[src/rtl/demux_2x32_buf.sv]
// One-to-two demultiplexer. Each output port has its own 2-entry FIFO and
// a counter of delivered words.

module demux_2x32_buf_lane #(
    parameter int WIDTH = 32,
    parameter int CNT_W = 16
) (
    input  logic             clk,
    input  logic             rst,
    input  logic             push,
    input  logic [WIDTH-1:0] wdata,
    input  logic             ready,
    output logic [WIDTH-1:0] data,
    output logic             valid,
    output logic             full,
    output logic [CNT_W-1:0] cnt
);

    typedef enum logic [1:0] {
        EMPTY = 2'd0,
        ONE   = 2'd1,
        FULL  = 2'd2
    } occ_t;

    occ_t             state, state_nxt;
    logic [WIDTH-1:0] slot0, slot1, slot0_nxt, slot1_nxt;
    logic             pop;

    // slot0 is always the head; a pop from FULL shifts slot1 forward
    assign pop   = (state != EMPTY) && ready;
    assign data  = slot0;
    assign valid = (state != EMPTY);
    assign full  = (state == FULL);

    always_comb begin
        state_nxt = state;
        slot0_nxt = slot0;
        slot1_nxt = slot1;
        case (state)
            EMPTY: begin
                if (push) begin
                    slot0_nxt = wdata;
                    state_nxt = ONE;
                end
            end
            ONE: begin
                if (push && pop) begin
                    slot0_nxt = wdata;
                end else if (push) begin
                    slot1_nxt = wdata;
                    state_nxt = FULL;
                end else if (pop) begin
                    state_nxt = EMPTY;
                end
            end
            FULL: begin
                if (pop) begin
                    slot0_nxt = slot1;
                    state_nxt = ONE;
                end
            end
            default: state_nxt = EMPTY;
        endcase
    end

    always_ff @(posedge clk) begin
        if (rst) begin
            state <= EMPTY;
            slot0 <= '0;
            slot1 <= '0;
            cnt   <= '0;
        end else begin
            state <= state_nxt;
            slot0 <= slot0_nxt;
            slot1 <= slot1_nxt;
            if (pop) begin
                cnt <= cnt + CNT_W'(1);
            end
        end
    end

endmodule

module demux_2x32_buf #(
    parameter int WIDTH = 32,
    parameter int CNT_W = 16
) (
    input  logic             clk,
    input  logic             rst,
    input  logic [WIDTH-1:0] in_data,
    input  logic             in_sel,
    input  logic             in_valid,
    output logic             in_ready,
    output logic [WIDTH-1:0] out0_data,
    output logic             out0_valid,
    input  logic             out0_ready,
    output logic [WIDTH-1:0] out1_data,
    output logic             out1_valid,
    input  logic             out1_ready,
    output logic [CNT_W-1:0] cnt0,
    output logic [CNT_W-1:0] cnt1
);

    logic full0, full1;
    logic push0, push1;

    // Readiness looks only at the selected FIFO's occupancy, never at the pops
    assign in_ready = in_sel ? !full1 : !full0;
    assign push0    = in_valid && in_ready && !in_sel;
    assign push1    = in_valid && in_ready && in_sel;

    demux_2x32_buf_lane #(
        .WIDTH(WIDTH),
        .CNT_W(CNT_W)
    ) u_lane0 (
        .clk  (clk),
        .rst  (rst),
        .push (push0),
        .wdata(in_data),
        .ready(out0_ready),
        .data (out0_data),
        .valid(out0_valid),
        .full (full0),
        .cnt  (cnt0)
    );

    demux_2x32_buf_lane #(
        .WIDTH(WIDTH),
        .CNT_W(CNT_W)
    ) u_lane1 (
        .clk  (clk),
        .rst  (rst),
        .push (push1),
        .wdata(in_data),
        .ready(out1_ready),
        .data (out1_data),
        .valid(out1_valid),
        .full (full1),
        .cnt  (cnt1)
    );

endmodule

[config.mk]
export PLATFORM = ihp-sg13g2
export DESIGN_NAME = demux_2x32_buf
export DESIGN_NICKNAME = d
export VERILOG_FILES = /design/src/rtl/demux_2x32_buf.sv
export SDC_FILE = /design/constraint.sdc
export NUM_CORES = 1
export LEC_CHECK = 0
export BUFFER_PORTS_ARGS = -buffer_cell sg13g2_buf_2
export CAP_MARGIN = 20
export CORE_MARGIN = 20
export CORE_UTILIZATION = 45
export CTS_BUF_LIST = sg13g2_buf_8
export CTS_CLUSTER_SIZE = 7
export DETAILED_ROUTE_END_ITERATION = 10
export MAX_ROUTING_LAYER = Metal4
export PLACE_DENSITY = 0.67
export SYNTH_ARGS = -nofsm -noshare
export SYNTH_HDL_FRONTEND = slang
export SYNTH_HIERARCHICAL = 1
export SYNTH_SLANG_ARGS = --single-unit
[constraint.sdc]
create_clock -name clk -period 1.8 [get_ports clk]
set_input_delay 0.09 -clock clk [delete_from_list [all_inputs] [get_ports clk]]
set_output_delay 0.09 -clock clk [all_outputs]
set_load 0.01 [all_outputs]
### Word level (Yosys, flattened, before mapping)

Index checks and enable logic that the tools add are counted.
W data, S select, Z words.

| operators by class | value |
|---|---|
| equality and inequality tests | 14 |
| muxes and demuxes | 21 |
| reduce and logical (&&, ||, !) cells | 22 |
| div/mod/pow operators | 0 |
| bitwise operators | 2 |
| shift operators | 0 |
| multiply operators | 0 |
| $lt $le $gt $ge | 0 |
| add/sub/neg operators | 2 |

Operators by type and width:

| operator | count |
|---|---|
| $mux W32 | 6 |
| $pmux W32 S3 | 2 |
| $add A16 B1 Y16 const B | 2 |
| $mux W2 | 10 |
| $reduce_and A4 Y1 | 4 |
| $ne A2 B1 Y1 const B | 6 |
| $pmux W2 S3 | 2 |
| $logic_and A1 B1 Y1 | 7 |
| $ne A3 B1 Y1 const B | 2 |
| $reduce_and A3 Y1 | 2 |
| $reduce_bool A3 Y1 | 2 |
| $eq A2 B1 Y1 const B | 2 |
| $eq A2 B2 Y1 const B | 2 |
| $logic_not A2 Y1 | 2 |
| $ne A2 B2 Y1 const B | 2 |
| $reduce_bool A2 Y1 | 2 |
| $logic_not A1 Y1 | 3 |
| $not A1 Y1 | 2 |
| $mux W1 | 1 |

| word-level totals | value |
|---|---|
| memories kept | 0 |
| latch bits | 0 |
| logic and storage cells | 69 |
| output and inout port bits | 99 |
| input bits | 38 |
| ROM bits | 0 |
| RAM bits | 0 |
| register bits after elaboration | 164 |

### Depth between registers and ports, before layout

Gate-level depths: netlist of run 1.

| depth | value |
|---|---|
| depth in word-level cells | 8 |
| gate-level depth with buffers | 12 |
| mapped depth without buffers | 7 |

### Hierarchy

The synthesis of run 1 kept the hierarchy.

Modules (own cells, without submodules):

| module | area each (um2) | cells an instance | seq. area each (um2) | instances |
|---|---|---|---|---|
| demux_2x32_buf_lane | 7214.0 | 423 | 4017.1 | 2 |
| demux_2x32_buf | 67.1 | 6 | 0.0 | 1 |

### Worst setup path after synthesis of run 1

OpenSTA, ideal clock, no wires.

| timing | value |
|---|---|
| path type | register -> register |
| from | register u_lane0.state[0] |
| to | register u_lane0.slot0[10], in the netlist u_lane0/data[10] |
| arrival | 1.445 ns |
| path slack | 0.229 ns |
| buffers on the path | 4 |
| data required time | 1.674 ns |
| library setup time | 0.126 ns |
| stages on the path, launching flop included | 12 |
| period minus slack after synthesis | 1.571 ns |
| path through | dfrbpq_1 nand2b_1 buf_1 buf_2 inv_1 nor3_1 nor2b_1 a22oi_1 buf_1 buf_1 nor2_1 nor3_1 |

| between the ends | value |
|---|---|
| longest elaborated chain between the ends | 8 |
| elaborated cells between the ends (all ways) | 16 |
| classes of those cells | eq/ne (5); mux (2); reduce/logical (9) |

Ends and longest elaborated chain:

| what | RTL line | RTL |
|---|---|---|
| start, declared | 25 | `occ_t state, state_nxt;` |
| start signal, assigned | 73 | `state <= state_nxt;` |
| $eq A2 B2 Y1 * | 33 | `assign full = (state == FULL);` |
| net full0 | 104 | `logic full0, full1;` |
| $logic_not A1 Y1 * | 108 | `assign in_ready = in_sel ? !full1 : !full0;` |
| $mux W1 * | 108 |  |
| $logic_and A1 B1 Y1 * (2 in a row) | 109 | `assign push0 = in_valid && in_ready && !in_sel;` |
| net push0 | 105 | `logic push0, push1;` |
| $logic_and A1 B1 Y1 | 47 | `if (push && pop) begin` |
| $ne A2 B1 Y1 (no source line) | - |  |
| $reduce_and A4 Y1 (no source line) * | - |  |
| end signal, assigned | 74 | `slot0 <= slot0_nxt;` |
| end, declared | 26 | `logic [WIDTH-1:0] slot0, slot1, slot0_nxt, slot1_nxt;` |

The timed path passes the listed nets; every way through them passes the cells marked *.
A chain may end at the register's enable or synchronous reset.

### Worst setup path after layout of run 1

| timing | value |
|---|---|
| from | register u_lane0.state[0] |
| to | register u_lane0.slot1[17] |

| between the ends | value |
|---|---|
| longest elaborated chain between the ends | 8 |
| elaborated cells between the ends (all ways) | 11 |
| classes of those cells | eq/ne (2); mux (1); bitwise (1); reduce/logical (7) |

Ends and longest elaborated chain:

| what | RTL line | RTL |
|---|---|---|
| $eq A2 B2 Y1 * | 33 |  |
| net full0 | 104 |  |
| $logic_not A1 Y1 * | 108 |  |
| $mux W1 * | 108 |  |
| $logic_and A1 B1 Y1 * (2 in a row) | 109 |  |
| net push0 | 105 |  |
| $logic_and A1 B1 Y1 | 47 |  |
| $not A1 Y1 (no source line) | - |  |
| $reduce_and A3 Y1 (no source line) * | - |  |
| end signal, assigned | 75 | `slot1 <= slot1_nxt;` |
| end, declared | 26 |  |

Marks and branches as above.

==> qor.txt, run 1 <==
Run status: complete, but fails checks
Failing checks: max-fanout violations
Die area: 48,170 um^2
Tmin final: 1593 ps
Remaining global-route overflow: 0
Final setup margin: 207.1 ps
Routed len/inst: 22.59 um
Mapped Cells: 852
CP max FO: 8
NumNets Final: 1,305
Unique masters post-synth: 31
CTS H-Tree Depth: 5
Setup CP Type: reg -> reg
Seq pwr share: 58.6%
Worst hold slack: 53.02 ps
CP required: 1970 ps
TritonCTS clock tree: done
Internal power: 0.007347 W
Drt first pass iters: 4
Hold_sp: out0_ready
WHS Endpoint: u_lane0/cnt[2]$_SDFFE_PP0P_
Top FF cell, synth: dfrbpq_1
Syn_area_per_cell: 17.01 um^2
Clock power frac: 35.0%
Combinational power share: 6.4%
Number of fill cells: 1,653
Via count: 6,650
First DRT Iteration DRCs: 251
Crit path arrival time: 1760 ps
Detail Route Antenna Nets: 0
IO Count: 137
Chip width: 219.5 um
Largest net degree at the start of global routing: 17
Num CTS Buffers: 49
Post-DP HPWL: 22,210 um
CTS max path bufs: 3
Slew Viols, Final: 0
Pleak: 873.3 nW
Routed WL: 28,670 um
Type of origin of the critical path: register
Final Setup Violations: 0
Final Core Density: 60.38%
Setup WS pre-CTS: 225.5 ps
Vias in the first global route: 6,957
Seq cells post-synth: 164
Placement row count: 46
Min-Delay Path Depth: 4
CTS resizes: 0
DRC errors left: 0
Reg2reg setup slack: 210 ps
Worst Setup End Kind: register
IO Port Bufs: 136
Synth Cell Area: 14,500 um^2
GRT Resource Usage Total: 11.11%
Pins over their fanout limit: 1
Worst R2R Start: u_lane0/state[0]$_SDFFE_PP0P_
Initial Util: 46.56%
Initial antenna violation count: 0
Cell Pwr Density: 467.5 nW/um^2
Max Clock Skew: 9.495 ps
Tap Count: 0
Most frequent cells in the layout: 164 x dfrbpq_1, 164 x tiehi, 154 x nor2_1
First-pass GRT wire length: 45,100 um
CTS Root Cell: buf_8
Post-DP Area: 17,080 um^2
Sw Ratio: 16.40%
Worst relative slew slack: 86.02%
CTS Hold Bufs: 33
Via density: 5.240
CTS Sinks: 164
Global placer's final weighted congestion: 0.6640
RSZ-0062 raised after global routing: false
Reg2Reg Depth: 9
Peak supply drop: 0.005818 V
Core area: 31,130 um^2
Net switching power: 0.001441 W
Worst-Skew Late Latency: 310 ps
Setup TNS: 0 ps
Diodes inserted: 0
Slew at the pin with the worst max-slew slack: 350.4 ps
Final hold vios: 0
Postcts setup bufs: 0
Layout cell share with drive strength beyond 1: 15.60%
Reg2reg end: u_lane0/slot1[17]$_SDFFE_PP0P_
Fin area: 18,800 um^2
Layout area overhead: 29.68%
Chip height: 219.5 um
Fmax: 0.6278 GHz
Type of the most critical hold path: in -> reg
Fin crit share: 88.50%
Maxcap violations: 0
Synth warnings: 5
Clk slew on worst S/H paths: 30 ps
Sequential-to-total area share from yosys stat: 55.43%
==> worst max-delay path by stage <==
stage                                       start  depth (start not counted)  slack (ps)                        endpoint
floorplan           u_lane0/state[0]$_SDFFE_PP0P_                         11         230   u_lane0/data[10]$_SDFFE_PP0P_
global placement    u_lane0/state[0]$_SDFFE_PP0P_                          9         250    u_lane0/data[8]$_SDFFE_PP0P_
detailed placement  u_lane0/state[0]$_SDFFE_PP0P_                          9         230    u_lane0/data[8]$_SDFFE_PP0P_
CTS                 u_lane0/state[0]$_SDFFE_PP0P_                          9         220    u_lane0/data[8]$_SDFFE_PP0P_
global route        u_lane0/state[0]$_SDFFE_PP0P_                          9          50    u_lane0/data[8]$_SDFFE_PP0P_
finish              u_lane0/state[0]$_SDFFE_PP0P_                          9         210  u_lane0/slot1[17]$_SDFFE_PP0P_
==> final cells by class <==
class / count / area, um^2 / area share [%]
Clock inverter: 4 / 21.77 / 0.1158
Sequential cell: 164 / 8034 / 42.74
Inverter: 18 / 105.2 / 0.5598
Tie cell: 164 / 1190 / 6.332
Clock buffer: 49 / 1156 / 6.149
Timing Repair Buffer: 260 / 2446 / 13.01
Multi-Input combinational cell: 610 / 5844 / 31.09
==> flip-flops by register name (all words and copies together) (netlist names) <==
| name | count |
|---|---|
| u_lane1/data | 32 |
| u_lane1/slot1 | 32 |
| u_lane0/cnt | 16 |
| u_lane1/state | 2 |
| u_lane1/cnt | 16 |
| u_lane0/slot1 | 32 |
| u_lane0/data | 32 |
| u_lane0/state | 2 |
==> cell usage after synthesis (4+ instances only) <==
library cell	count	area share, %
or2_1	6	0.38
dfrbpq_1	164	55
buf_2	6	0.38
nand2b_1	8	0.50
and4_1	4	0.40
nor2_1	154	7.7
o21ai_1	18	1.1
nand2_1	140	7.0
buf_1	48	2.4
a21oi_1	82	5.1
xnor2_1	14	1.4
buf_8	4	0.65
nor2b_1	8	0.50
nor3_1	69	4.3
nand3_1	4	0.25
mux2_1	68	8.5
inv_1	16	0.60
nand4_1	8	0.60
or3_1	10	0.88
nor4_1	4	0.30
==> worst max-delay path: stages (launching register included) <==
cell and delay, ps:
dfrbpq_1 250, nand2b_1 110, inv_1 50, nor3_1 230, nand2b_1 120, nor2_1 100, buf_1 190, buf_1 210
nand2_1 90, a21oi_1 80
==> metal layers <==
metal | vias to the layer above | wire, um | GRT usage (%)
Metal5 | - | 0 | -
Metal4 | 0 | 632 | 0
Metal3 | 90 | 12210 | 12.28
Metal2 | 2929 | 15830 | 20.70
Metal1 | 3631 | - | -
==> power groups by stage <==
stage / registers, W / logic, W / clock network [W]
after floorplan: 0.00520 / 0.000272 / 0
after global routing: 0.00516 / 0.000635 / 0.00329
after global placement: 0.00519 / 0.000516 / 0
after CTS: 0.00515 / 0.000569 / 0.00313
after detailed placement: 0.00519 / 0.000521 / 0
final: 0.00515 / 0.000566 / 0.00308
==> through the flow <==
stage / instances / total power, W
after CTS: 1269 / 0.008842
after detailed placement: 1183 / 0.005710
after floorplan: 1014 / 0.005469
final: 1269 / 0.008789
after global placement: 1183 / 0.005703
after global routing: 1269 / 0.009078
==> kinds of logic after synthesis <==
kind of cell	share of synthesized area [%]
XOR/XNOR	1.602
AO/OA/AOI/OAI	6.508
buffers and inverters	4.156
AND/OR/NAND/NOR	23.70
multiplexers	8.512
flip-flops	55.43
other	0.1001
(Power assumes the default switching activity.)
==> run 2, diff against run 1 <==
- CORE_ASPECT_RATIO: default -> 0.9
==> run 2 against run 1 <==
Net effect:
- the flow still finishes with violations (max-fanout violations)
- global-route usage about the same
- via count up 0.41%
- sequential cell count unchanged
- setup slack better by 48 ps
- clock skew down 4.7 ps
- worst hold slack worse by 13 ps
- largest power group unchanged
- non-clock buffer count up 1
- sequential share of layout area down 0.16 points
- wire length up 1.4%
- register-to-register slack better by 50 ps
- first-iteration DRC count up 6.4%
- final cell count about the same
==> qor.txt, run 2 (same netlist as run 1, synthesis figures left out) <==
Run status: complete, but fails checks (unchanged)
Failing checks: max-fanout violations (unchanged)
Maxcap violations: 0 (unchanged)
Cell Chain, Critical Path: nand2b_1, inv_1, nor3_1, nor2b_1, nand2_1, buf_1, nand2_1, a21oi_1 (was nand2b_1, inv_1, nor3_1, nand2b_1, nor2_1, buf_1, buf_1, nand2_1, a21oi_1)
Max Clock Skew: 4.792 ps (was 9.495 ps)
Diodes inserted: 0 (unchanged)
Routed len/inst: 22.89 um (was 22.59 um)
Postcts setup bufs: 0 (unchanged)
Layout cell share with drive strength beyond 1: 15.98% (was 15.60%)
Pleak: 878.2 nW (was 873.3 nW)
Detail Route Antenna Nets: 0 (unchanged)
First DRT Iteration DRCs: 267 (was 251)
Pins over their fanout limit: 1 (unchanged)
Chip width: 229.2 um (was 219.5 um)
Slew at the pin with the worst max-slew slack: 365.8 ps (was 350.4 ps)
Placement row count: 44 (was 46)
Via count: 6,677 (was 6,650)
CTS H-Tree Depth: 5 (unchanged)
Vias in the first global route: 6,850 (was 6,957)
Fin crit share: 85.85% (was 88.50%)
Max incr delay on CP: 260 ps (was 250 ps)
Drt first pass iters: 5 (was 4)
Setup TNS: 0 ps (unchanged)
Final Core Density: 60.14% (was 60.38%)
Reg2reg setup slack: 250 ps (was 210 ps)
Number of fill cells: 1,681 (was 1,653)
Routed WL: 29,070 um (was 28,670 um)
DRC errors left: 0 (unchanged)
Layout area overhead: 30.17% (was 29.68%)
GRT Resource Usage Total: 11.12% (was 11.11%)
Worst-Skew Late Latency: 310 ps (about the same)
Num CTS Buffers: 49 (unchanged)
CP most frequent cell: nand2_1
Crit path arrival time: 1730 ps (was 1760 ps)
Peak supply drop: 0.006337 V (was 0.005818 V)
Clk slew on worst S/H paths: 30 ps (about the same)
CTS max path bufs: 3 (unchanged)
IO Count: 137 (unchanged)
IO Port Bufs: 136 (unchanged)
Core area: 31,370 um^2 (was 31,130 um^2)
Register area: 8034 um^2 (unchanged)
Crit-path slowest cell: nand2_1 (was dfrbpq_1)
Worst relative slew slack: 85.41% (was 86.02%)
TritonCTS clock tree: done (unchanged)
Post-DP HPWL: 22,390 um (was 22,210 um)
First-pass GRT wire length: 45,600 um (was 45,100 um)
CP required: 1980 ps (was 1970 ps)
Fmax: 0.6471 GHz (was 0.6278 GHz)
Slew Viols, Final: 0 (unchanged)
Chip height: 210.3 um (was 219.5 um)
Worst Setup End Kind: register (unchanged)
Remaining global-route overflow: 0 (unchanged)
Via density: 5.257 (was 5.240)
Tmin final: 1545 ps (was 1593 ps)
Cell Pwr Density: 466.7 nW/um^2 (was 467.5 nW/um^2)
Final hold vios: 0 (unchanged)
Type of origin of the critical path: register (unchanged)
Tap Count: 0 (unchanged)
NumNets Final: 1,306 (was 1,305)
Global placer's final weighted congestion: 0.6493 (was 0.6640)
Largest net degree at the start of global routing: 17 (unchanged)
Type of the most critical hold path: in -> reg (unchanged)
Initial Util: 46.20% (was 46.56%)
CTS Root Cell: buf_8 (unchanged)
RSZ-0062 raised after global routing: false (unchanged)
Most frequent cells in the layout: 164 x dfrbpq_1, 164 x tiehi, 154 x nor2_1 (unchanged)
Setup CP Type: reg -> reg (unchanged)
Initial antenna violation count: 0 (unchanged)
CP max FO: 8 (unchanged)
Die area: 48,190 um^2 (was 48,170 um^2)
CTS Sinks: 164 (unchanged)
Final Setup Violations: 0 (unchanged)
Area taken by multi-input logic gates: 5844 um^2 (unchanged)
[run 2: cell types whose count changed in the layout (fill, tap and decap cells not counted)]
cell / delta
buf_8: +3
buf_4: +2
buf_1: -4
[run 2: worst paths after layout]
check,cells past startpoint,start,end
setup / recovery,8,u_lane0/state[0]$_SDFFE_PP0P_,u_lane0/slot1[10]$_SDFFE_PP0P_
hold / removal,4,out0_ready,u_lane0/cnt[2]$_SDFFE_PP0P_
setup reg to reg,8,u_lane0/state[0]$_SDFFE_PP0P_,u_lane0/slot1[10]$_SDFFE_PP0P_
hold reg to reg,2,u_lane1/slot1[20]$_SDFFE_PP0P_,u_lane1/slot1[20]$_SDFFE_PP0P_
[run 2: worst max-delay path, delay by kind of cell (launching register included)]
kind	cells	cell delay, ps
AO/OA/AOI/OAI	1	70
AND/OR/NAND/NOR	5	860
flip-flops	1	250
buffers and inverters	2	260
[run 2: stage by stage]
stage | worst slack [ps] | std cells | area (um^2) | hold WS, ps | power, W
2_1_floorplan | 229.3 | 1014 | 15670 | 195.8 | 0.005469
3_3_place_gp | 251.3 | 1184 | 17150 | 286.1 | 0.005713
3_5_place_dp | 245.2 | 1184 | 17150 | 288.5 | 0.005719
4_1_cts | 235.0 | 1270 | 18870 | 14.87 | 0.008859
5_1_grt | 46.51 | 1270 | 18870 | 18.23 | 0.009099
6_report | 254.6 | 1270 | 18870 | 39.59 | 0.008806
[run 2: what timing repair did]
item,4_1_cts,5_1_grt
hold buffers,33,0
endpoints found under the hold margin,64,0
gates resized for setup,0,0
[run 2: cell type report]
type                            instances  area share (%)
Clock buffer                           49           6.126
Multi-Input combinational cell        610           30.97
Inverter                               18          0.5577
Timing Repair Buffer                  261           13.34
Sequential cell                       164           42.58
Tie cell                              164           6.308
Clock inverter                          4          0.1154
[run 2: layer usage]
metal	wire, um	global-route usage (%)	vias to the layer above
Metal1	-	-	3649
Metal2	16660	21.12	2934
Metal3	11950	12.01	94
Metal4	458	0	0
Metal5	0	-	-
[run 2: power breakdown]
part	internal, W	switching, W
clock network	0.00200	0.00109
registers	0.00510	0.0000506
logic	0.000259	0.000313
==> run 3, diff against run 2 <==
- ABC_AREA: default -> 1
- PLACE_DENSITY: 0.67 -> 0.68
==> run 3 against run 2 <==
Net effect:
- the run still ends with max-fanout violations unresolved
- power fell by 1.9%
- synthesized cell count grew 0.12%
- critical path depth rose by 3
- sequential power about the same
- clock power is essentially flat
==> qor.txt, run 3 <==
Tmin final: 1518 ps (was 1545 ps)
Placement row count: 43 (was 44)
Max incr delay on CP: 210 ps (was 260 ps)
Worst-Skew Late Latency: 310 ps (about the same)
Fmax: 0.6586 GHz (was 0.6471 GHz)
Synth cell count leaders: 196 x a21oi_1, 164 x dfrbpq_1, 130 x o21ai_1 (was 164 x dfrbpq_1, 154 x nor2_1, 140 x nand2_1)
Num CTS Buffers: 49 (unchanged)
Drt first pass iters: 4 (was 5)
Maxcap violations: 0 (unchanged)
Vias in the first global route: 6,763 (was 6,850)
Synth top area share: 58.85% (was 55.43%)
Peak supply drop: 0.007703 V (was 0.006337 V)
Initial Util: 45.81% (was 46.20%)
NumNets Final: 1,283 (was 1,306)
Layout cell share with drive strength beyond 1: 17.08% (was 15.98%)
Crit path launch: u_lane0/state[1]$_SDFFE_PP0P_ (was u_lane0/state[0]$_SDFFE_PP0P_)
Type of origin of the critical path: register (unchanged)
Most common cell after layout, fill and taps aside: a21oi_1
Leading area contributor after synthesis: dfrbpq_1 (unchanged)
Clk slew on worst S/H paths: 30 ps (about the same)
Setup CP Type: reg -> reg (unchanged)
Remaining global-route overflow: 0 (unchanged)
Most frequent cells in the layout: 196 x a21oi_1, 164 x dfrbpq_1, 164 x tiehi (was 164 x dfrbpq_1, 164 x tiehi, 154 x nor2_1)
Largest net degree at the start of global routing: 17 (unchanged)
CP required: 1970 ps (was 1980 ps)
CTS Sinks: 164 (unchanged)
Slew Viols, Final: 0 (unchanged)
Synth area leaders: dfrbpq_1 59%, a21oi_1 13%, o21ai_1 8.6% (was dfrbpq_1 55%, mux2_1 8.5%, nor2_1 7.7%)
Global placer's final weighted congestion: 0.6581 (was 0.6493)
Chip width: 223.6 um (was 229.2 um)
First DRT Iteration DRCs: 191 (was 267)
Number of fill cells: 1,654 (was 1,681)
Failing checks: max-fanout violations (unchanged)
Via count: 6,441 (was 6,677)
Cell Chain, Critical Path: inv_1, nor2_1, nor3_2, inv_1, nor2_1, o21ai_1, nand2_1, buf_1, buf_1, o21ai_1, a21oi_1 (was nand2b_1, inv_1, nor3_1, nor2b_1, nand2_1, buf_1, nand2_1, a21oi_1)
Metal3 wire length: 12,120 um (was 11,950 um)
IO Port Bufs: 136 (unchanged)
Pleak: 847.5 nW (was 878.2 nW)
Routed len/inst: 21.40 um (was 22.89 um)
Final Non-Filler Cells: 1,247 (was 1,270)
Chip height: 205.2 um (was 210.3 um)
CTS Hold Bufs: 5 (was 33)
Post-DP HPWL: 20,890 um (was 22,390 um)
Most frequent cell after synthesis: a21oi_1 (was dfrbpq_1)
Unique masters post-synth: 20 (was 31)
DRC errors left: 0 (unchanged)
Max Clock Skew: 5.072 ps (was 4.792 ps)
Fin crit share: 84.35% (was 85.85%)
Placed cell count: 1,188 (was 1,184)
Synth warnings: 5 (unchanged)
Sequential-to-total area share from yosys stat: 58.85% (was 55.43%)
Final hold vios: 0 (unchanged)
Crit path arrival time: 1690 ps (was 1730 ps)
Synth Cell Area: 13,650 um^2 (was 14,500 um^2)
Initial antenna violation count: 0 (unchanged)
Fin area: 17,620 um^2 (was 18,870 um^2)
Mapped Cells: 853 (was 852)
Setup WS pre-CTS: 294.6 ps (was 245.2 ps)
Type of the most critical hold path: in -> reg (unchanged)
CTS H-Tree Depth: 5 (unchanged)
Detail Route Antenna Nets: 0 (unchanged)
Setup TNS: 0 ps (unchanged)
Postcts setup bufs: 0 (unchanged)
Worst relative slew slack: 90.44% (was 85.41%)
Core area: 29,800 um^2 (was 31,370 um^2)
GRT Resource Usage Total: 10.92% (was 11.12%)
Routed WL: 26,680 um (was 29,070 um)
Final Core Density: 59.13% (was 60.14%)
Layout area overhead: 29.09% (was 30.17%)
First-pass GRT wire length: 42,320 um (was 45,600 um)
Seq cells post-synth: 164 (unchanged)
CP max FO: 8 (unchanged)
Tap Count: 0 (unchanged)
CTS resizes: 0 (unchanged)
Diodes inserted: 0 (unchanged)
Top FF cell, synth: dfrbpq_1 (unchanged)
Via density: 5.165 (was 5.257)
Slew at the pin with the worst max-slew slack: 239.7 ps (was 365.8 ps)
Final setup margin: 281.6 ps (was 254.6 ps)
Worst Setup End Kind: register (unchanged)
Syn_area_per_cell: 16.00 um^2 (was 17.01 um^2)
Pins over their fanout limit: 1 (unchanged)
Run status: complete, but fails checks (unchanged)
Hold_sp: in_data[30] (was out0_ready)
CTS Root Cell: buf_8 (unchanged)
Final Setup Violations: 0 (unchanged)
Metal4 WL: 252 um (was 458 um)
Metal2 Wirelength: 14,310 um (was 16,660 um)
Worst R2R Start: u_lane0/state[1]$_SDFFE_PP0P_ (was u_lane0/state[0]$_SDFFE_PP0P_)
Post-DP Area: 16,350 um^2 (was 17,150 um^2)
CTS max path bufs: 3 (unchanged)
Die area: 45,890 um^2 (was 48,190 um^2)
Cell Pwr Density: 490.2 nW/um^2 (was 466.7 nW/um^2)
TritonCTS clock tree: done (unchanged)
IO Count: 137 (unchanged)
Crit-path slowest cell: nand2_1 (unchanged)
RSZ-0062 raised after global routing: false (unchanged)
[run 3: changes by cell type after synthesis, sizes merged, moves of 10 or more]
cell   delta
nor2     -41
xnor2    -14
nand2   -113
nor3     -37
o21ai   +112
or3      -10
inv      +90
mux2     -68
a21oi   +113
[run 3: worst max-delay path, delay by kind of cell, from the launching register on]
kind | cells | cell delay, ps
DFF | 1 | 200
and+or+nand+nor | 4 | 540
AOI/OAI and AO/OA | 3 | 220
buffers and inverters | 4 | 430
[run 3: power breakdown]
| part | internal [W] | switching, W |
|---|---|---|
| clock network | 0.00200 | 0.00106 |
| registers | 0.00509 | 0.0000436 |
| logic | 0.000163 | 0.000280 |
[run 3: kinds of logic (layout without fill, tap and decap cells)]
family / Yosys count / in the layout / share of synthesized area [%]
buffers and inverters: 166 / 398 / 7.536
DFF: 164 / 164 / 58.85
other: 2 / 164 / 0.1063
and+or+nand+nor: 195 / 195 / 11.84
AOI/OAI and AO/OA: 326 / 326 / 21.66
[run 3: layer usage]
layer   track usage, %  part of all wire [%]  vias up
Metal1               -                     -     3592
Metal4               0                  0.94        0
Metal2           19.01                    54     2797
Metal5               -                     0        -
Metal3           13.06                    45       52
[run 3: per-stage QoR]
stage          power (W)  hold slack (ps)
4_1_cts         0.008691         0.005163
5_1_grt         0.008927          0.03594
3_3_place_gp    0.005602            279.1
6_report        0.008638            18.97
3_5_place_dp    0.005611            282.5
2_1_floorplan   0.005395            225.4
[run 3: area by class of cell]
cell class / instances / area [um^2] / area share (%)
clock buffers: 49 / 1156 / 6.558
clock inverters: 4 / 21.77 / 0.1235
inverters: 108 / 607.8 / 3.449
multi-input cells: 521 / 4574 / 25.95
flip-flops and latches: 164 / 8034 / 45.59
tie cells: 164 / 1190 / 6.754
repair buffers: 237 / 2039 / 11.57
[run 3: worst paths after layout]
| kind | end | slack [ps] | cells past startpoint |
|---|---|---|---|
| worst max-delay path | u_lane0/data[23]$_SDFFE_PP0P_ | 280 | 11 |
| worst min-delay path | u_lane1/slot1[30]$_SDFFE_PP0P_ | 20 | 3 |
| worst max register to register | u_lane0/data[23]$_SDFFE_PP0P_ | 280 | 11 |
| worst min register to register | u_lane1/slot1[27]$_SDFFE_PP0P_ | 290 | 2 |
